===== src/rtl/wb_slave_mux.sv =====
// rtl/wb_slave_mux.sv - Wishbone classic address decoder and response mux with fault log
//
// Ports:
//   i_clk, i_rst                 clock, synchronous active-high reset
//   wb_cyc/stb/adr/we/sel/i_dat  master request
//   wb_o_dat, wb_ack, wb_err     registered response to the master
//   s_stb                        per-slave strobe, one-hot or zero
//   s_cyc/adr/we/sel/dat         request forwarded to slaves (s_adr is window offset)
//   s_i_dat, s_ack               flat per-slave read data and acks
//   fault_clr                    clear the fault log
//   fault_valid/adr/cnt          sticky fault flag, last fault address, saturating count

module wb_slave_mux #(
    parameter int                         N_SLAVES = 8,
    parameter int                         ADDR_W   = 24,
    parameter int                         DATA_W   = 16,
    parameter int                         SEL_W    = 2,
    parameter logic [N_SLAVES*ADDR_W-1:0] SLV_BASE = '0,
    parameter logic [N_SLAVES*ADDR_W-1:0] SLV_END  = '0,
    parameter logic [N_SLAVES-1:0]        AUTO_ACK = '0,
    parameter int                         TIMEOUT  = 255
) (
    input  logic                       i_clk,
    input  logic                       i_rst,
    input  logic                       wb_cyc,
    input  logic                       wb_stb,
    input  logic [ADDR_W-1:0]          wb_adr,
    input  logic                       wb_we,
    input  logic [SEL_W-1:0]           wb_sel,
    input  logic [DATA_W-1:0]          wb_i_dat,
    output logic [DATA_W-1:0]          wb_o_dat,
    output logic                       wb_ack,
    output logic                       wb_err,
    output logic [N_SLAVES-1:0]        s_stb,
    output logic                       s_cyc,
    output logic [ADDR_W-1:0]          s_adr,
    output logic                       s_we,
    output logic [SEL_W-1:0]           s_sel,
    output logic [DATA_W-1:0]          s_dat,
    input  logic [N_SLAVES*DATA_W-1:0] s_i_dat,
    input  logic [N_SLAVES-1:0]        s_ack,
    input  logic                       fault_clr,
    output logic                       fault_valid,
    output logic [ADDR_W-1:0]          fault_adr,
    output logic [7:0]                 fault_cnt
);

    localparam int IDX_W = (N_SLAVES > 1) ? $clog2(N_SLAVES) : 1;
    localparam int CNT_W = (TIMEOUT > 0) ? $clog2(TIMEOUT + 1) : 1;
    localparam logic [CNT_W-1:0] CNT_LAST = (TIMEOUT > 0) ? CNT_W'(TIMEOUT - 1) : '0;

    typedef enum logic [1:0] {
        ST_IDLE,
        ST_WAIT,
        ST_RESP,
        ST_ERR
    } state_t;

    state_t             state;
    state_t             state_nxt;
    logic [IDX_W-1:0]   idx;
    logic [CNT_W-1:0]   cnt;

    logic               dec_hit;
    logic [IDX_W-1:0]   dec_idx;
    logic [ADDR_W-1:0]  dec_base;

    logic               sel_ack;
    logic               sel_auto;
    logic [DATA_W-1:0]  sel_dat;

    logic               take_slave;
    logic               take_data;
    logic               take_fault;

    // Plain forwarding of the master request.
    assign s_cyc = wb_cyc;
    assign s_we  = wb_we;
    assign s_sel = wb_sel;
    assign s_dat = wb_i_dat;

    // Walk from the highest index down so the lowest matching window wins.
    always_comb begin
        dec_hit  = 1'b0;
        dec_idx  = '0;
        dec_base = '0;
        for (int i = N_SLAVES - 1; i >= 0; i--) begin
            if (wb_adr >= SLV_BASE[i*ADDR_W +: ADDR_W] &&
                wb_adr <= SLV_END[i*ADDR_W +: ADDR_W]) begin
                dec_hit  = 1'b1;
                dec_idx  = IDX_W'(i);
                dec_base = SLV_BASE[i*ADDR_W +: ADDR_W];
            end
        end
    end

    // Response signals of the latched slave; compare-based so a non-power-of-two
    // N_SLAVES never indexes past the vectors.
    always_comb begin
        sel_ack  = 1'b0;
        sel_auto = 1'b0;
        sel_dat  = '0;
        for (int i = 0; i < N_SLAVES; i++) begin
            if (idx == IDX_W'(i)) begin
                sel_ack  = s_ack[i];
                sel_auto = AUTO_ACK[i];
                sel_dat  = s_i_dat[i*DATA_W +: DATA_W];
            end
        end
    end

    always_comb begin
        for (int i = 0; i < N_SLAVES; i++) begin
            s_stb[i] = (state == ST_WAIT) && (idx == IDX_W'(i)) && wb_cyc && wb_stb;
        end
    end

    always_ff @(posedge i_clk) begin
        if (i_rst) begin
            state <= ST_IDLE;
        end else begin
            state <= state_nxt;
        end
    end

    always_comb begin
        state_nxt  = state;
        take_slave = 1'b0;
        take_data  = 1'b0;
        take_fault = 1'b0;
        case (state)
            ST_IDLE: begin
                if (wb_cyc && wb_stb) begin
                    if (dec_hit) begin
                        state_nxt  = ST_WAIT;
                        take_slave = 1'b1;
                    end else begin
                        state_nxt  = ST_ERR;
                        take_fault = 1'b1;
                    end
                end
            end
            ST_WAIT: begin
                // Abort beats completion, completion beats timeout.
                if (!wb_cyc) begin
                    state_nxt = ST_IDLE;
                end else if (sel_ack || sel_auto) begin
                    state_nxt = ST_RESP;
                    take_data = 1'b1;
                end else if ((TIMEOUT != 0) && (cnt == CNT_LAST)) begin
                    state_nxt  = ST_ERR;
                    take_fault = 1'b1;
                end
            end
            ST_RESP: state_nxt = ST_IDLE;
            ST_ERR:  state_nxt = ST_IDLE;
            default: state_nxt = ST_IDLE;
        endcase
    end

    assign wb_ack = (state == ST_RESP);
    assign wb_err = (state == ST_ERR);

    always_ff @(posedge i_clk) begin
        if (i_rst) begin
            idx         <= '0;
            cnt         <= '0;
            s_adr       <= '0;
            wb_o_dat    <= '0;
            fault_valid <= 1'b0;
            fault_adr   <= '0;
            fault_cnt   <= '0;
        end else begin
            if (take_slave) begin
                idx   <= dec_idx;
                s_adr <= wb_adr - dec_base;
                cnt   <= '0;
            end else if (state == ST_WAIT) begin
                cnt <= cnt + 1'b1;
            end

            if (take_data) begin
                wb_o_dat <= sel_dat;
            end

            // A fault in the same cycle as a clear restarts the log at one.
            if (take_fault) begin
                fault_valid <= 1'b1;
                fault_adr   <= wb_adr;
                if (fault_clr) begin
                    fault_cnt <= 8'd1;
                end else if (fault_cnt != 8'hFF) begin
                    fault_cnt <= fault_cnt + 8'd1;
                end
            end else if (fault_clr) begin
                fault_valid <= 1'b0;
                fault_adr   <= '0;
                fault_cnt   <= '0;
            end
        end
    end

endmodule


===== config.mk =====
export PLATFORM = asap7
export DESIGN_NAME = wb_slave_mux
export DESIGN_NICKNAME = d
export VERILOG_FILES = /design/src/rtl/wb_slave_mux.sv
export SDC_FILE = /design/constraint.sdc
export NUM_CORES = 1
export LEC_CHECK = 0
export BUFFER_PORTS_ARGS = -buffer_cell BUFx4_ASAP7_75t_R
export CORE_MARGIN = 1.2
export CORE_UTILIZATION = 39
export CORNER = TC
export DETAILED_ROUTE_END_ITERATION = 12
export PLACE_DENSITY = 0.8
export SETUP_SLACK_MARGIN = 50.0
export SLEW_MARGIN = 5
export SYNTH_ARGS = -nofsm -noshare
export SYNTH_HDL_FRONTEND = slang
export SYNTH_SLANG_ARGS = --single-unit
export TNS_END_PERCENT = 10

===== constraint.sdc =====
# times in ps, capacitances in fF
create_clock -name i_clk -period 350 [get_ports i_clk]
set_input_delay 105 -clock i_clk [delete_from_list [all_inputs] [get_ports i_clk]]
set_output_delay 105 -clock i_clk [all_outputs]
set_load 5 [all_outputs]

==> results of run 1 <==
## kinds of logic (layout without fill, tap and decap cells)
kind of cell | count (synthesis) | in the layout | share of synthesized area [%]
other | 1 | 7 | 0.0837
flip-flops | 83 | 83 | 46.3
AO/OA/AOI/OAI | 59 | 59 | 13.0
AND/OR/NAND/NOR | 154 | 154 | 26.7
XOR/XNOR | 1 | 1 | 0.307
buffers and inverters | 128 | 253 | 13.6
## what timing repair did
action                                  in CTS  in global routing
gates resized for setup                      7                  3
hold buffers                                 0                  0
cloned                                       2                  0
endpoints found under the setup margin      26                 25
pin swaps                                    1                  0
setup buffers                                8                  3
hold endpoints to repair                     0                  0
## layout by cell type, fill, tap and decap left out, drive strengths merged
| master | count |
|---|---|
| OA22 | 1 |
| OA21 | 5 |
| AO21 | 4 |
| AND4 | 1 |
| OA211 | 18 |
| BUF | 170 |
| AOI21 | 24 |
| INV | 83 |
| NOR2 | 9 |
| AND2 | 28 |
| OR3 | 30 |
| NAND2 | 45 |
| DFFHQN | 83 |
| AND5 | 1 |
| AND3 | 17 |
| OAI21 | 6 |
| OR5 | 5 |
| OR4 | 12 |
| OR2 | 6 |
| TIELO | 7 |
| XOR2 | 1 |
| AOI211 | 1 |
## stage by stage
| step | instances | power, mW | cell area [µm²] | setup TNS [ps] |
|---|---|---|---|---|
| after floorplan | 432 | 0.369 | 52.6 | 0 |
| after global placement | 612 | 0.392 | 65.9 | -0.170 |
| after detailed placement | 612 | 0.393 | 65.9 | -4.19 |
| after CTS | 638 | 0.604 | 69.2 | 0 |
| after global routing | 641 | 0.618 | 69.6 | 0 |
| final | 641 | 0.602 | 69.6 | 0 |
## power by group through the flow
stage               registers (mW)  logic (mW)  clock network [mW]
floorplan                    0.304      0.0645                   0
global placement             0.305      0.0873                   0
detailed placement           0.305      0.0882                   0
CTS                          0.293      0.0917               0.219
global route                 0.293      0.0965               0.229
finish                       0.293      0.0926               0.217
## worst max-delay path, delay by kind of cell
kind | cells | cell delay (ps)
buf+inv | 3 | 81
simple gates | 4 | 133
compound gates | 2 | 35
## sequential cells by signal, indices dropped and copies added, names as in the netlist
name / flops
fault_adr: 24
s_adr: 24
wb_o_dat: 16
cnt: 8
fault_cnt: 8
state: 2
fault_valid: 1
## final timing paths
| kind | slack [ps] | depth (start not counted) | to | from |
|---|---|---|---|---|
| worst max register to register | 48 | 8 | fault_cnt[7] | cnt[3] |
| worst min-delay path | 63 | 2 | s_adr[4] | s_adr[4] |
| worst min register to register | 63 | 2 | s_adr[4] | s_adr[4] |
| worst max-delay path | 43 | 9 | fault_adr[11] | wb_adr[14] |
## routing by layer
layer	share of wire [%]	GRT usage [%]	vias to the layer above
M2	38	14.5	1954
M1	-	-	1567
M7	0	0	-
M5	5.4	3.21	0
M3	42	12.8	247
M4	15	5.59	98
M6	0	0	0
## area by class of cell
class,instances,area [µm²],share of cell area (%)
sequential,83,24.2,34.8
multi-input combinational,214,21.1,30.3
timing repair buffer,157,15.8,22.7
inverter,80,3.53,5.07
tap,84,2.45,3.52
clock buffer,13,1.97,2.83
tie,7,0.306,0.440
clock inverter,3,0.262,0.377
==> out/metrics.csv, run 1 <==
stage;metric;value;unit
synthesis;Synth async-reset ratio;0;%
floorplanning;Ports;287;
floorplanning;Die Footprint;195;µm²
power_and_ir_drop;pwr/cell area;8650;nW/µm²
worst_hold_path;class of the worst hold path;reg -> reg;
synthesis;count leader, synth;DFFHQNx1;
setup_path;Worst setup EP type;register;
layout;final core utilization;53.3;%
run_status;status;finished, final reports clean;
route;# DRC;0;
place;GP Congestion;0.524;
cts;H-tree depth;3;
power_and_ir_drop;Sequential Power Share;48.6;%
synthesis;commonest cells in the netlist;DFFHQNx1 (83), INVx1 (80), NAND2x1 (45), BUFx2 (43), OR3x1 (30);
synthesis;Syn Area/Cell;0.123;µm²
layout;Area Overhead vs Synth;33.1;%
power_and_ir_drop;Pint;0.446;mW
power_and_ir_drop;switch share;25.9;%
job;# Max-Cap Violations;0;
cts;Clk Latency, worst-skew pair;64;ps
route;ANT nets after route;0;
synthesis;Yosys warnings;1;
synthesis;Seq cells post-synth;83;
sta;final hold viol count;0;
synthesis;sequential element share of the synthesized area;46.3;%
synthesis;leading area contributor after synthesis;DFFHQNx1;
layout;ant diodes;0;
sta;minimum clock period;307;ps
layout;fraction of layout cells with a size suffix above 1;42.9;%
floorplanning;row cnt;42;
cts;cts bufs inserted;9;
power_and_ir_drop;Worst VDD drop;0.00270;V
power_and_ir_drop;combinational power share;15.4;%
place;DP Worst Slack;-3.04;ps
setup_path;CP max FO;5;
cts;Clock Sinks;83;
cts;clock root buffer;BUFx4;
floorplanning;Initial Util;40.1;%
floorplanning;Core Region;130;µm²
route;wl on M2;433;µm
global_route;largest net degree at the start of global routing;33;
sta;worst rel slew slack;63.5;%
setup_path;CP Class;in -> reg;
sta;worst-margin pin slew;117;ps
route;drt first-iter violations;62;
power_and_ir_drop;P_sw;0.156;mW
route;via count;3866;
route;final WL;1.15;mm
global_route;Global Route Usage Sum;7.26;%
setup_path;Critical Path AT;356;ps
power_and_ir_drop;Clk pwr share;36.0;%
power_and_ir_drop;Pleak;72.7;nW
floorplanning;Die Y;14.0;µm
sta;Final Worst Setup Slack;42.6;ps
global_route;vias in the first global route;3961;
cts;TritonCTS clock tree;built;
floorplanning;Die Wd;14.0;µm
layout;Nets;736;
sta;RSZ-0062 raised after global routing;yes;
layout;fillers;662;
cts;clock slew at reported path FFs;25;ps
synthesis;Distinct cells, synth;27;
global_route;total gr overflow;0;
route;DR WL M3;481;µm
route;Routed WL per cell;1.79;µm
setup_path;CP max stage cell;OR5x1;
setup_path;Worst EP required;399;ps
route;vias per cell;6.03;
place;port bufs;122;
synthesis;Synth area leaders;DFFHQNx1 (46%), NAND2x1 (7.5%), INVx1 (6.7%);
sta;Fin Hold WS;63.1;ps
sta;clk_skew;3.75;ps
global_route;global-route wire length before repair;1.81;mm
route;routed length on M4;171;µm
sta;# setup viols final;0;
route;drt pass-1 iters;2;
synthesis;Synth Flop Type;DFFHQNx1;
synthesis;Post-Syn Area;52.3;µm²
synthesis;post-synth top area share;46.3;%
setup_path;CP startpoint kind;input pin;
setup_path;worst stage delay on the critical path;47;ps
synthesis;Mapped Cells;426;
sta;period utilization;87.8;%
cts;CTS max path bufs;2;
setup_path;Cell Chain, Critical Path;BUFx4 -> OR4x1 -> OR5x1 -> NOR2x2 -> OAI21x1 -> BUFx2 -> BUFx3 -> OR3x1 -> AOI21x1;
place;post-DP HPWL;880;µm
sta;max frequency;3250;MHz
sta;count of pins over their slew limit;0;
Power figures use the tool's default switching activity.
==> inputs of run 2 (changes only) <==
--- a/config.mk
+++ b/config.mk
@@ -5,6 +5,7 @@
 export SDC_FILE = /design/constraint.sdc
 export NUM_CORES = 1
 export LEC_CHECK = 0
+export ABC_CLOCK_PERIOD_IN_PS = 350
 export BUFFER_PORTS_ARGS = -buffer_cell BUFx4_ASAP7_75t_R
 export CORE_MARGIN = 1.2
 export CORE_UTILIZATION = 39
@@ -12,7 +13,7 @@
 export DETAILED_ROUTE_END_ITERATION = 12
 export PLACE_DENSITY = 0.8
 export SETUP_SLACK_MARGIN = 50.0
-export SLEW_MARGIN = 5
+export SLEW_MARGIN = 20
 export SYNTH_ARGS = -nofsm -noshare
 export SYNTH_HDL_FRONTEND = slang
 export SYNTH_SLANG_ARGS = --single-unit
==> constraint.sdc (replaced) <==
# times in ps, capacitances in fF
create_clock -name i_clk -period 350 [get_ports i_clk]
set_input_delay 70 -clock i_clk [delete_from_list [all_inputs] [get_ports i_clk]]
set_output_delay 70 -clock i_clk [all_outputs]
set_load 5 [all_outputs]
==> run 2 against run 1 <==
Utilization fell by 1.6 points. Sequential power hardly changed. First-iteration DRC count up 35%. Non-clock buffer count down 15. Wire length decreased by 2.3%. Die area stayed put. Via count down 4.7%.
==> out/metrics.csv, run 2 (same netlist as run 1, synthesis figures left out) <==
stage;metric;value;unit;change
sta;count of pins over their slew limit;0;;unchanged
route;final WL;1.12;mm;-2.3%
cts;CTS max path bufs;2;;unchanged
sta;Final Worst Setup Slack;55.7;ps;+13.1 ps
layout;Area Overhead vs Synth;29.1;%;
sta;# setup viols final;0;;unchanged
cts;Clk Latency, worst-skew pair;64;ps;about the same
sta;final hold viol count;0;;unchanged
sta;max frequency;3400;MHz;+4.4%
setup_path;WP buf/inv;1;;-2
route;drt first-iter violations;84;;+35%
global_route;global-route wire length before repair;1.81;mm;+0.11%
route;vias per cell;5.90;;-2.1%
cts;number of hold buffers added after cts;0;;unchanged
route;ANT nets after route;0;;unchanged
power_and_ir_drop;pwr/cell area;8170;nW/µm²;-5.6%
route;# DRC;0;;unchanged
cts;H-tree depth;3;;unchanged
power_and_ir_drop;Pleak;69.4;nW;-4.6%
floorplanning;row cnt;42;;unchanged
setup_path;CP max FO;6;;+1
worst_hold_path;class of the worst hold path;in -> reg;;
power_and_ir_drop;total power draw;0.551;mW;-8.4%
route;DR WL M3;468;µm;-2.7%
layout;ant diodes;0;;unchanged
setup_path;Largest delay share family, worst path;simple AND/OR/NAND/NOR gates;;
place;post-DP HPWL;867;µm;-1.5%
route;drt pass-1 iters;3;;+1
place;Post-DP Area;64.9;µm²;-1.5%
global_route;largest net degree at the start of global routing;33;;unchanged
job;# Max-Cap Violations;0;;unchanged
floorplanning;Die Footprint;195;µm²;unchanged
setup_path;Worst setup EP type;register;;
setup_path;worst stage delay on the critical path;62;ps;+15 ps
run_status;status;finished, final reports clean;;
floorplanning;Core Region;130;µm²;unchanged
setup_path;CP max stage cell;DFFHQNx1;;
sta;worst-margin pin slew;124;ps;+6.96 ps
route;routed length on M4;144;µm;-16%
layout;fillers;668;;+0.91%
setup_path;Cell Chain, Critical Path;OR4x1 -> OR5x1 -> OA22x2 -> OAI21x1 -> BUFx2 -> AO21x1 -> AND3x1;;
route;wl on M2;446;µm;+3.0%
place;port bufs;122;;unchanged
cts;TritonCTS clock tree;built;;
cts;clock root buffer;BUFx4;;
setup_path;Worst EP required;401;ps;+2 ps
place;DP Worst Slack;16.6;ps;+19.6 ps
global_route;total gr overflow;0;;unchanged
place;GP Congestion;0.525;;+0.21%
route;Routed WL per cell;1.80;µm;+0.31%
setup_path;CP startpoint kind;register;;
setup_path;Critical Path AT;345;ps;-11 ps
sta;worst rel slew slack;61.3;%;-2.2 points
layout;final core utilization;51.7;%;-1.6 points
layout;fraction of layout cells with a size suffix above 1;40.6;%;-2.4 points
cts;clock slew at reported path FFs;24;ps;about the same
sta;minimum clock period;294;ps;-13.1 ps
global_route;vias in the first global route;3779;;-4.6%
global_route;Global Route Usage Sum;7.22;%;-0.045 points
cts;cts bufs inserted;9;;unchanged
power_and_ir_drop;Worst VDD drop;0.00248;V;-8.2%
sta;clk_skew;3.47;ps;-0.286 ps
layout;post-route design area;67.4;µm²;-3.0%
layout;Top Registers;fault_adr: 24 flops, s_adr: 24 flops, wb_o_dat: 16 flops;;
floorplanning;Initial Util;40.1;%;unchanged
sta;RSZ-0062 raised after global routing;yes;;
layout;most common cell after layout, fill and taps aside;BUFx4;;
floorplanning;Die Y;14.0;µm;unchanged
cts;Clock Sinks;83;;unchanged
route;via count;3684;;-4.7%
layout;Nets;721;;-2.0%
layout;most frequent cells in the layout;BUFx4 (132), DFFHQNx1 (83), INVx1 (80);;
floorplanning;Ports;287;;unchanged
sta;period utilization;84.1;%;-3.7 points
setup_path;CP Class;reg -> reg;;
floorplanning;Die Wd;14.0;µm;unchanged
sta;setup_tns;0;ps;unchanged
run 2: power by group:
group	switching [mW]	internal [mW]	leakage [nW]	total (mW)
combinational	0.0481	0.0403	49.1	0.0885
clock	0.0904	0.0793	1.97	0.170
sequential	0.00457	0.288	18.3	0.293
total	0.143	0.408	69.4	0.551
run 2: timing repair:
item,4_1_cts,5_1_grt
setup buffers,7,0
pin swaps,1,1
hold endpoints to repair,0,0
setup endpoints to repair,23,27
gates resized for setup,1,1
gates cloned,2,0
run 2: final cells by class:
cell class / count / area, µm² / area share [%]
Clock buffer: 13 / 1.52 / 2.25
Clock inverter: 1 / 0.0729 / 0.108
Inverter: 80 / 3.50 / 5.19
Multi-Input combinational cell: 214 / 20.9 / 31.0
Sequential cell: 83 / 24.2 / 35.9
Tap cell: 84 / 2.45 / 3.63
Tie cell: 7 / 0.306 / 0.454
Timing Repair Buffer: 142 / 14.5 / 21.5
run 2: worst paths after layout:
check / startpoint / endpoint / slack, ps / depth (start not counted)
setup reg to reg: cnt[3] / fault_cnt[6] / 56 / 7
hold reg to reg: s_adr[14] / s_adr[14] / 63 / 2
hold / removal: wb_adr[17] / fault_adr[17] / 36 / 3
setup / recovery: cnt[3] / fault_cnt[6] / 56 / 7
run 2: layer usage:
metal	global-route usage [%]	up-vias	part of all wire (%)
M1	-	1535	-
M2	15.2	1826	40
M3	12.6	219	42
M4	4.68	100	13
M5	3.32	4	5.5
M6	0.0649	0	0
M7	0	-	0
run 2: worst register-to-register path, stage by stage (launching register included):
cell      delay (ps)
DFFHQNx1          62
OR4x1             42
OR5x1             45
OA22x2            33
OAI21x1           18
BUFx2             37
AO21x1            21
AND3x1            24
run 2: stage by stage:
stage	hold WS (ps)	cells
floorplan	63.5	432
global route	31.7	624
global placement	63.7	601
CTS	33.5	624
detailed placement	63.8	601
finish	35.8	624
